**config.mk**
```make
export PLATFORM = ihp-sg13g2
export DESIGN_NAME = if_id_register
export DESIGN_NICKNAME = d
export VERILOG_FILES = /design/src/rtl/if_id_register.sv
export SDC_FILE = /design/constraint.sdc
export NUM_CORES = 1
export LEC_CHECK = 0
export BUFFER_PORTS_ARGS = -buffer_cell sg13g2_buf_4
export CAP_MARGIN = 30
export CORE_MARGIN = 20
export CORE_UTILIZATION = 40
export CTS_BUF_LIST = sg13g2_buf_4
export CTS_CLUSTER_DIAMETER = 60
export DETAILED_ROUTE_END_ITERATION = 6
export PLACE_DENSITY_LB_ADDON = 0.05
export SKIP_CTS_REPAIR_TIMING = 1
export SYNTH_ARGS = -nofsm -noshare
export SYNTH_HDL_FRONTEND = slang
export SYNTH_SLANG_ARGS = --single-unit
```
**constraint.sdc**
```tcl
create_clock -name clk -period 1.8 [get_ports clk]
set_input_delay 0.36 -clock clk [delete_from_list [all_inputs] [get_ports clk]]
set_output_delay 0.36 -clock clk [all_outputs]
set_load 0.005 [all_outputs]
```
**src/rtl/if_id_register.sv**
```systemverilog
// if_id_register: two-entry skid-buffered IF/ID pipeline register with valid/ready handshake and flush
// Build option: define IF_ID_PERF_CNT_EN to add the stall_cycles/flush_count performance counters.
// Ports:
//   clk, rst (async, active-low)   clock and reset
//   flush                          drop both entries at the next edge
//   in_valid/in_ready              fetch-side handshake; in_ready is the inverse of skid occupancy
//   in_pc, in_inst, in_pc4         fetched instruction fields
//   out_valid/out_ready            decode-side handshake
//   out_pc, out_inst, out_pc4      main-entry fields; out_inst is NOP_INST while out_valid=0
//   stall_cycles, flush_count      performance counters (IF_ID_PERF_CNT_EN builds only)
module if_id_register #(
    parameter logic [31:0] NOP_INST = 32'h00000013
) (
    input  logic        clk,
    input  logic        rst,
    input  logic        flush,
    input  logic        in_valid,
    output logic        in_ready,
    input  logic [63:0] in_pc,
    input  logic [31:0] in_inst,
    input  logic [63:0] in_pc4,
    output logic        out_valid,
    input  logic        out_ready,
    output logic [63:0] out_pc,
    output logic [31:0] out_inst,
    output logic [63:0] out_pc4
`ifdef IF_ID_PERF_CNT_EN
    ,
    output logic [31:0] stall_cycles,
    output logic [15:0] flush_count
`endif
);

    logic        m_valid, s_valid;
    logic [63:0] m_pc, m_pc4, s_pc, s_pc4;
    logic [31:0] m_inst, s_inst;
    logic        in_xfer, adv;

    // in_ready comes straight from the skid flop, so out_ready never reaches fetch combinationally
    assign in_ready  = !s_valid;
    assign in_xfer   = in_valid && !s_valid;
    // main entry can take new data when empty or being consumed this edge
    assign adv       = !m_valid || out_ready;
    assign out_valid = m_valid;
    assign out_pc    = m_pc;
    assign out_pc4   = m_pc4;
    assign out_inst  = m_valid ? m_inst : NOP_INST;

    always_ff @(posedge clk or negedge rst) begin
        if (!rst) begin
            m_valid <= 1'b0;
            m_pc    <= '0;
            m_inst  <= '0;
            m_pc4   <= '0;
            s_valid <= 1'b0;
            s_pc    <= '0;
            s_inst  <= '0;
            s_pc4   <= '0;
        end else if (flush) begin
            m_valid <= 1'b0;
            s_valid <= 1'b0;
        end else if (adv) begin
            if (s_valid) begin
                m_valid <= 1'b1;
                m_pc    <= s_pc;
                m_inst  <= s_inst;
                m_pc4   <= s_pc4;
                s_valid <= in_xfer;
                if (in_xfer) begin
                    s_pc   <= in_pc;
                    s_inst <= in_inst;
                    s_pc4  <= in_pc4;
                end
            end else begin
                m_valid <= in_xfer;
                if (in_xfer) begin
                    m_pc   <= in_pc;
                    m_inst <= in_inst;
                    m_pc4  <= in_pc4;
                end
            end
        end else if (in_xfer) begin
            s_valid <= 1'b1;
            s_pc    <= in_pc;
            s_inst  <= in_inst;
            s_pc4   <= in_pc4;
        end
    end

`ifdef IF_ID_PERF_CNT_EN
    always_ff @(posedge clk or negedge rst) begin
        if (!rst) begin
            stall_cycles <= '0;
            flush_count  <= '0;
        end else begin
            if (in_valid && s_valid && stall_cycles != 32'hFFFFFFFF)
                stall_cycles <= stall_cycles + 32'd1;
            if (flush && (m_valid || s_valid))
                flush_count <= flush_count + 16'd1;
        end
    end
`endif

endmodule

```
======== Word level (Yosys, flattened, before mapping) ========
Index checks and enable logic that the tools add are counted.
operators by class
  bitwise logic cells ..................... 1
  equality and inequality tests ........... 1
  reduce and logical (&&, ||, !) cells .... 9
  muxes and demuxes ....................... 23
operators by type and width
  operator              number
  $mux W64              10
  $mux W32              6
  $mux W1               7
  $reduce_bool A2 Y1    2
  $reduce_and A3 Y1     1
  $reduce_bool A3 Y1    1
  $logic_not A1 Y1      2
  $ne A2 B2 Y1 const B  1
  $reduce_and A2 Y1     1
  $logic_and A1 B1 Y1   1
  $logic_or A1 B1 Y1    1
  $not A1 Y1            1
storage, ports and cells
  register bits after elaboration ......... 322
  output and inout bits ................... 162
  logic and storage cells ................. 42

======== Depth between registers and ports, before layout ========
Gate-level depths: netlist of run 1.
  depth in word-level cells ............... 5
  depth in mapped cells ................... 7
  mapped depth without buffers ............ 3

======== Worst setup path after synthesis of run 1 ========
No wires, ideal clock.
  path type ............................... input to register
  start ................................... input port out_ready
  end ..................................... register s_pc4[0]
  data required time ...................... 1,678 ps
  path slack .............................. 632 ps
  arrival ................................. 1,046 ps
  cell stages on the path ................. 6
  path buffers ............................ 3
  cell sequence ........................... nand2b_2 -> nor4_2 -> buf_8 -> buf_16 -> buf_16 -> mux2_1
between the ends
  word-level cells in the longest chain between the ends .. 3
RTL lines
  element                             line  RTL
  start: declaration                  23    input logic out_ready,
  $logic_or A1 B1 Y1 *                43    assign adv = !m_valid || out_ready;
  $ne A2 B2 Y1 (no source line)       --
  $reduce_and A2 Y1 (no source line)  --
  end signal: assignment              72    s_pc4 <= in_pc4;
  end signal: assignment              86    s_pc4 <= in_pc4;
  end: declaration                    35    logic [63:0] m_pc, m_pc4, s_pc, s_pc4;
Mark *: on every way between the ends. The rest lies on a longest branch, timed or not.
A chain may end at the register's enable or synchronous reset.

======== Worst setup path in the final report of run 1 ========
  start ................................... register m_valid, in the netlist out_valid
  end ..................................... output port out_inst[31]
between the ends
  word-level cells in the longest chain between the ends .. 1
RTL lines
  element                   line  RTL
  start: declaration        34    logic m_valid, s_valid;
  start signal: assignment  75    m_valid <= in_xfer;
  $mux W32                  47    assign out_inst = m_valid ? m_inst : NOP_INST;
  end: declaration          25    output logic [31:0] out_inst,
No other way between the ends.

==> results of run 1 <==
-- critical path: cells and delay by family (launching register included) --
family | cells | cell delay [ps]
buf+inv | 4 | 500
flops | 1 | 250
simple gates | 1 | 100
-- power groups by stage --
stage | logic, mW | clock network [mW] | registers [mW]
2_1_floorplan | 1.22 | 0 | 12.1
3_3_place_gp | 2.41 | 0 | 12.3
3_5_place_dp | 2.43 | 0 | 12.3
4_1_cts | 2.44 | 2.97 | 12.2
5_1_grt | 2.59 | 3.23 | 12.3
6_report | 2.39 | 2.90 | 12.1
-- cells in the mapped netlist --
library cell	count
a21oi_1	1
and2_1	29
buf_1	10
buf_16	22
buf_2	9
buf_4	9
buf_8	8
dfrbpq_1	322
inv_1	2
mux2_1	480
nand2b_1	3
nand2b_2	1
nor2_2	1
nor2b_1	1
nor3_1	1
nor3_2	1
nor4_2	1
-- area by class of cell --
| type | instances | area (um^2) |
|---|---|---|
| inverters | 2 | 10.9 |
| flip-flops and latches | 322 | 15800 |
| repair buffers | 489 | 6170 |
| clock buffers | 57 | 827 |
| multi-input cells | 519 | 9090 |
| fillers | 3468 | 32900 |
| clock inverters | 22 | 156 |
-- state kept, by name (all words and copies together), names as in the netlist --
name and count:
s_inst 32, s_valid 1, m_inst 32, out_pc 64, out_valid 1, out_pc4 64
s_pc 64, s_pc4 64
-- routing by layer --
| layer | routed length (um) | track usage [%] | vias to the layer above |
|---|---|---|---|
| Metal2 | 27300 | 17.9 | 3804 |
| Metal1 | - | - | 4501 |
| Metal5 | 0 | 0 | - |
| Metal4 | 84 | 0 | 0 |
| Metal3 | 24500 | 13.0 | 13 |
-- kinds of logic (layout without fill, tap and decap cells) --
| family | after synthesis | after routing | share of synthesized area [%] |
|---|---|---|---|
| multiplexers | 480 | 480 | 33.1 |
| flip-flops | 322 | 322 | 59.9 |
| buffers and inverters | 60 | 570 | 5.63 |
| AND/OR/NAND/NOR | 38 | 38 | 1.41 |
| AO/OA/AOI/OAI | 1 | 1 | 0.0344 |
-- cells in the final DEF (no fill, tap or decap), drive strengths merged --
cell type	count
and2	29
nor2	1
nor4	1
a21oi	1
nor2b	1
mux2	480
nor3	2
inv	24
dfrbpq	322
buf	546
nand2b	4
-- worst min path at each step --
stage / end / slack, ps
2_1_floorplan: m_inst[0] / 300
3_3_place_gp: s_pc4[3] / 310
3_5_place_dp: m_inst[16] / 310
4_1_cts: out_valid / 70
5_1_grt: out_valid / 50
6_report: out_valid / 110
-- per-stage QoR --
| stage | TNS (ps) | utilization (%) | hold WS [ps] | worst slack [ps] |
|---|---|---|---|---|
| floorplan | 0 | - | 297 | 632 |
| global placement | 0 | 47.8 | 308 | 171 |
| detailed placement | 0 | 47.8 | 308 | 157 |
| CTS | -3.02 | 49.3 | 74.7 | -3.02 |
| global route | 0 | 49.3 | 52.7 | 43.6 |
| finish | 0 | 49.3 | 112 | 210 |
==> results.md, run 1 <==
- Status: finished clean
- Max Fclk: approximately 630 MHz
- Clock Latency Late Sink: ~400 ps
- Vias per inst: between 5 and 6
- IO Port Bufs: 326
- R2R Setup Slk: ~340 ps
- RR Endpoint: m_inst[14]
- Power density over cell area: around 540 nW/um^2
- Min-delay src: flush
- Max IR drop VDD: between 5 and 6 mV
- CTS Buffer Depth: 3
- Num tapcells: 0
- Post-Synthesis Net Count: between 1000 and 1500
- Setup violators final: 0
- Least-Margin Pin Slew: roughly 520 ps
- RR Startpoint: out_valid
- Fin. max-slew vios: 0
- Initial cell density of the core: 40.6%
- Gpl congestion: 0.562
- FF-to-FF path depth: 5
- Final Instance Area: 32000 um^2
- Number of global-route vias before repair: 9862
- First-pass GRT wire length: roughly 77000 um
- Vias: about 8300
- Library cells used by synthesis: 17
- Placed cell count: 1332
- Mapped Area: between 20000 and 30000 um^2
- Die ar.: slightly below 90000 um^2
- Die Y-Extent: around 300 um
- Core ar.: roughly 65000 um^2
- WP data arrival: 1230 ps
- Cell Chain, Critical Path: buf_2 > buf_2 > buf_2 > and2_1 > buf_4
- Crit end category: output pin
- Drt first pass iters: 4
- Int Power: approximately 14 mW
- Seq pwr share: about 70%
- Placed cell areas: between 30000 and 40000 um^2
- Row cnt: 67
- Io pins: 327
- RSZ-0062 raised after global routing: no
- Hold Crit Class: input port to flip-flop
- Die width: slightly below 300 um
- Clk_skew: about 16 ps
- Total global routing overflow: 0
- Switching Share: 16.9%
- Pin count of the biggest net entering global routing: 9
- Synthesis warning total: 1
- Final Hold Vio Count: 0
- Final Critical Period: roughly 1600 ps
- Total wire length: about 52000 um
- Rel. slew slack: about four fifths
- Root Driver: buf_4
- Overall Power: around 17 mW
- GRT Util Overall: ~7.6%
- Cells after Synth: between 900 and 1000
- Num CTS Buffers: 54
- CP startpoint: out_valid
- Worst hold stages: 2
- MaxCap Viol Count: 0
- Share of post-route cells with drive strength above 1: between 30% and 40%
- Initial DRC count: between 200 and 300
- Setup CP Type: flip-flop to output pin
- Initial antenna violation count: 0
- CP Capture Point: out_inst[31]
- Worst-path clk slew: 50 ps
- Leak: 2310 nW
- Leading area contributor after synthesis: dfrbpq_1
- Synth Area per Inst: around 29 um^2
- Average wire per standard cell: between 30 and 40 um
- Area grow syn2layout: 21.6%
- Number of antenna diodes: 0
- Clock tree from TritonCTS: done
- DPL Wire Length: roughly 42000 um
- Switching power: a little under 3 mW
- CP max FO: 8
- Antenna Violating Nets Remaining: 0
- Sequential-to-total area share from yosys stat: 59.9%
- Number of remaining DRC errors: 0
- Final period util: about nine tenths
- CP startpoint kind: flip-flop
- Top post-synthesis cells by area: dfrbpq_1 (60%), mux2_1 (33%), buf_16 (3.8%)
- CP Data Required Time: between 1000 and 1500 ps
- Pins over their fanout limit: 0
- Top cell type's share of synthesized area: about three fifths
- Clk sink count: roughly 320
- H-Tree Depth: 3
- Fin cells: 1411
- FF+latch count, synth: roughly 320
- Most used cell, CP: buf_2
- Clk pwr share: 16.6%
- Critical path's largest stage delay: approximately 250 ps
- Crit-path slowest cell: dfrbpq_1
- Nets: ~1600
- Logic gate share of total power: between 10% and 20%
(Power assumes the default switching activity.)
==> run 2, diff against run 1 <==
Settings changed: CELL_PAD_IN_SITES_DETAIL_PLACEMENT set to 0, CELL_PAD_IN_SITES_GLOBAL_PLACEMENT set to 1.
==> results.md, run 2 (same netlist as run 1, synthesis figures left out) <==
- Status: finished clean
- Clock Latency Late Sink: 400 ps (about the same)
- H-Tree Depth: 3 (unchanged)
- RR Startpoint: s_valid
- Total global routing overflow: 0 (unchanged)
- Total wire length: 52000 um (+0.11%)
- Routed Metal2 length: 26700 um (-2.1%)
- Clock tree from TritonCTS: done
- FF-to-FF path depth: 5 (unchanged)
- Post-layout util: 49.1% (-0.27 points)
- Min-delay src: flush
- CP max FO: 8 (unchanged)
- Fin cells: 1402 (-0.64%)
- Critical path's largest stage delay: 230 ps (-20 ps)
- Setup violators final: 0 (unchanged)
- Final Instance Area: 31900 um^2 (-0.54%)
- Vias per inst: 5.92 (+0.41%)
- Max IR drop VDD: 5.98 mV (+2.7%)
- Max Fclk: 628 MHz (-0.13%)
- Antenna Violating Nets Remaining: 0 (unchanged)
- Fin. max-slew vios: 0 (unchanged)
- Routed wl Metal3: 25000 um (+2.0%)
- Area grow syn2layout: 20.9%
- Clk_skew: 14.2 ps (-2.07 ps)
- Core ar.: 64900 um^2 (unchanged)
- Vias: 8299 (-0.23%)
- GRT Util Overall: 7.64% (+0.052 points)
- Leak: 2320 nW (+0.26%)
- Final period util: 88.4% (+0.12 points)
- CTS Buffer Depth: 3 (unchanged)
- Die width: 297 um (unchanged)
- Number of remaining DRC errors: 0 (unchanged)
- Rel. slew slack: 89.5% (+10 points)
- Gpl congestion: 0.575 (+2.4%)
- Pin count of the biggest net entering global routing: 9 (unchanged)
- Final Hold Vio Count: 0 (unchanged)
- Die ar.: 88000 um^2 (unchanged)
- WP data arrival: 1230 ps (about the same)
- RR Endpoint: out_pc4[7]
- Worst-path clk slew: 50 ps (about the same)
- Most used cell, CP: buf_2
- Row cnt: 67 (unchanged)
- Num CTS Buffers: 52 (-3.7%)
- Nets: 1551 (-0.13%)
- Power density over cell area: 544 nW/um^2 (about the same)
- Initial DRC count: 313 (+19%)
- Placed cell count: 1332 (unchanged)
- Die Y-Extent: 297 um (unchanged)
- Final Critical Period: 1590 ps (+2.09 ps)
- RSZ-0062 raised after global routing: no
- Number of global-route vias before repair: 9845 (-0.17%)
- Most frequent cells in the layout: mux2_1 (480), buf_4 (389), dfrbpq_1 (321)
- CP Data Required Time: 1440 ps (about the same)
- Drt first pass iters: 4 (unchanged)
- MaxCap Viol Count: 0 (unchanged)
- Crit end category: output pin
- Cell Chain, Critical Path: buf_2 > buf_1 > buf_2 > and2_1 > buf_4
- Crit-path slowest cell: dfrbpq_1
- Average wire per standard cell: 37.1 um (+0.75%)
- Number of antenna diodes: 0 (unchanged)
- Root Driver: buf_4
- Num tapcells: 0 (unchanged)
- Share of post-route cells with drive strength above 1: 31.2% (-0.37 points)
- Clk sink count: 322 (unchanged)
- Pins over their fanout limit: 0 (unchanged)
- Initial antenna violation count: 0 (unchanged)
- DPL Wire Length: 41800 um (+0.47%)
- Hold EP: out_valid
- Commonest non-fill, non-tap cell in the layout: mux2_1
- Placed cell areas: 30900 um^2 (-0.34%)
- Io pins: 327 (unchanged)
- CP startpoint: out_valid
- Least-Margin Pin Slew: 264 ps (-256 ps)
- CP startpoint kind: flip-flop
- IO Port Bufs: 326 (unchanged)
- Setup CP Type: flip-flop to output pin
- R2R Setup Slk: 460 ps (+120 ps)
- First-pass GRT wire length: 76800 um (about the same)
- Worst hold stages: 2 (unchanged)
- WL Metal4: 228 um (+170%)
- Hold Crit Class: input port to flip-flop
- Initial cell density of the core: 40.6% (unchanged)
==> run 2: cell types whose count changed in the layout (fill, tap and decap cells not counted) <==
| cell | before | now |
|---|---|---|
| dfrbpq_2 | 0 | 1 |
| buf_1 | 115 | 121 |
| inv_2 | 5 | 6 |
| inv_4 | 5 | 1 |
| inv_1 | 14 | 8 |
| buf_2 | 30 | 33 |
| buf_8 | 8 | 3 |
| buf_4 | 393 | 389 |
| dfrbpq_1 | 322 | 321 |
==> run 2: worst max-delay path: cells and delay by family (launching register included) <==
family,cells,cell delay [ps]
buffers and inverters,4,510
and+or+nand+nor,1,110
DFF,1,230
==> run 2: cell type report <==
class,instances,area [um^2]
multi-input cells,519,9090
clock inverters,13,87.1
repair buffers,489,6070
fillers,3498,33100
clock buffers,57,827
flip-flops and latches,322,15800
inverters,2,10.9
==> run 2: routing by layer <==
metal   part of all wire, %  track usage [%]
Metal2                   51             17.5
Metal3                   48             13.4
Metal4                 0.44                0
Metal5                    0                0
==> run 2: power breakdown <==
part           internal (mW)  switching, mW
combinational           1.67          0.699
sequential              11.6          0.562
clock                   1.20           1.63
==> run 2: how the worst max path moves through the flow <==
stage,to,slack (ps),cells after the start
detailed placement,s_pc4[26],250,7
floorplan,s_pc4[0],630,6
CTS,in_ready,-9,4
finish,out_inst[5],210,5
global placement,s_pc4[28],270,7
global route,out_inst[6],10,5
==> run 2: per-stage QoR <==
step	hold slack [ps]	power [mW]	setup TNS, ps	setup WS (ps)
floorplan	297	13.3	0	632
global placement	308	14.7	0	265
detailed placement	309	14.7	0	249
CTS	77.2	17.5	-8.91	-8.91
global route	37.9	18.0	0	14.4
finish	117	17.3	0	208
==> run 3, diff against run 2 <==
Settings changed: MAX_ROUTING_LAYER set to Metal4.
==> results.md, run 3 (same netlist as run 1, synthesis figures left out) <==
- Status: finished clean
- Leak: 2320 nW (unchanged)
- CP startpoint kind: flip-flop
- Num CTS Buffers: 52 (unchanged)
- Number of antenna diodes: 0 (unchanged)
- RR Startpoint: s_valid
- Num tapcells: 0 (unchanged)
- Final WS setup: 207 ps (-0.559 ps)
- Clk pwr share: 16.3% (about the same)
- Post-layout util: 49.1% (unchanged)
- CP max FO: 8 (unchanged)
- Multi-input logic area: 9090 um^2 (unchanged)
- Root Driver: buf_4
- Fin cells: 1402 (unchanged)
- Clk sink count: 322 (unchanged)
- Switching power: 2.88 mW (-0.38%)
- Nets: 1551 (unchanged)
- Die Y-Extent: 297 um (unchanged)
- Io pins: 327 (unchanged)
- Fillers: 3498 (unchanged)
- Vias per inst: 5.93 (+0.14%)
- Setup WS pre-CTS: 249 ps (unchanged)
- R2R Setup Slk: 460 ps (about the same)
- Initial cell density of the core: 40.6% (unchanged)
- Average wire per standard cell: 37.1 um (+0.12%)
- FF-to-FF path depth: 5 (unchanged)
- Setup_tns: 0 ps (unchanged)
- CP Data Required Time: 1440 ps (about the same)
- Clk_skew: 10.5 ps (-3.68 ps)
- Int Power: 14.4 mW (about the same)
- Core ar.: 64900 um^2 (unchanged)
- DPL Wire Length: 41800 um (unchanged)
- Pin count of the biggest net entering global routing: 9 (unchanged)
- Crit end category: output pin
- RR Endpoint: out_pc4[7]
- CTS Buffer Depth: 3 (unchanged)
- Number of remaining DRC errors: 0 (unchanged)
- Initial antenna violation count: 0 (unchanged)
- Setup CP Type: flip-flop to output pin
- Share of post-route cells with drive strength above 1: 31.2% (unchanged)
- Worst-path clk slew: 50 ps (about the same)
- Total wire length: 52000 um (+0.12%)
- Setup violators final: 0 (unchanged)
- Antenna Violating Nets Remaining: 0 (unchanged)
- Max Fclk: 628 MHz (about the same)
- CP startpoint: out_valid
- Total global routing overflow: 0 (unchanged)
- Least-Margin Pin Slew: 269 ps (+4.85 ps)
- Fin. max-slew vios: 0 (unchanged)
- Clock Latency Late Sink: 390 ps (about the same)
- Number of global-route vias before repair: 9913 (+0.69%)
- Placed cell count: 1332 (unchanged)
- CP Capture Point: out_inst[5]
- Logic gate share of total power: 13.7% (about the same)
- First-pass GRT wire length: 76800 um (about the same)
- Vias: 8311 (+0.14%)
- Clock tree from TritonCTS: done
- Gpl congestion: 0.719 (+25%)
- RSZ-0062 raised after global routing: no
- H-Tree Depth: 3 (unchanged)
- Reg area: 15800 um^2 (unchanged)
- WP data arrival: 1230 ps (about the same)
- Pins over their fanout limit: 0 (unchanged)
- Die width: 297 um (unchanged)
- Most frequent cells in the layout: mux2_1 (480), buf_4 (389), dfrbpq_1 (321)
- Final Hold Vio Count: 0 (unchanged)
- Final Critical Period: 1590 ps (+0.559 ps)
- Drt first pass iters: 4 (unchanged)
- Final period util: 88.5% (about the same)
- Hold Crit Class: input port to flip-flop
- Max IR drop VDD: 5.96 mV (-0.19%)
- Power density over cell area: 544 nW/um^2 (about the same)
- IO Port Bufs: 326 (unchanged)
- GRT Util Overall: 10.6% (+2.9 points)
- Area grow syn2layout: 20.9% (unchanged)
- MaxCap Viol Count: 0 (unchanged)
- Die ar.: 88000 um^2 (unchanged)
- Seq pwr share: 70.0% (about the same)
- Commonest non-fill, non-tap cell in the layout: mux2_1
- Switching Share: 16.6% (-0.054 points)
- Rel. slew slack: 89.3% (-0.19 points)
- Row cnt: 67 (unchanged)
- Initial DRC count: 313 (unchanged)
run 3: cell counts in the layout (fill, tap and decap cells not counted):
Identical to the previous run, type by type.
run 3: through the flow:
step	power, mW	hold slack [ps]	area (um^2)
2_1_floorplan	13.3	297	26300
3_3_place_gp	14.7	308	30900
3_5_place_dp	14.7	309	30900
4_1_cts	17.5	77.2	31900
5_1_grt	18.0	37.9	31900
6_report	17.3	116	31900
run 3: power groups by stage:
stage	Clock, mW	Sequential (mW)	Combinational [mW]
after floorplan	0	12.1	1.22
after global placement	0	12.3	2.39
after detailed placement	0	12.3	2.43
after CTS	2.89	12.2	2.42
after global routing	3.15	12.3	2.58
final	2.82	12.1	2.37
run 3: area by class of cell:
| type | count | area share (%) |
|---|---|---|
| Sequential cell | 322 | 49.5 |
| Multi-Input combinational cell | 519 | 28.5 |
| Timing Repair Buffer | 489 | 19.0 |
| Clock buffer | 57 | 2.60 |
| Clock inverter | 13 | 0.273 |
| Inverter | 2 | 0.0342 |
run 3: layer usage:
metal | track usage [%] | vias up | wire length (um)
Metal5 | - | - | 0
Metal4 | 0 | 0 | 73
Metal3 | 13.4 | 20 | 25000
Metal2 | 17.5 | 3807 | 26900
Metal1 | - | 4484 | -
run 3: worst max-delay path, stage by stage (launching register included):
cell	delay (ps)
dfrbpq_1	230
buf_2	140
buf_1	140
buf_2	140
and2_1	110
buf_4	90
run 3: how the worst min path moves through the flow:
stage / from / to / slack [ps] / cells after the start
2_1_floorplan: m_inst[0] / m_inst[0] / 300 / 1
3_3_place_gp: s_pc[49] / s_pc[49] / 310 / 1
3_5_place_dp: m_inst[15] / m_inst[15] / 310 / 1
4_1_cts: flush / out_valid / 80 / 2
5_1_grt: flush / out_valid / 40 / 2
6_report: flush / out_valid / 120 / 2
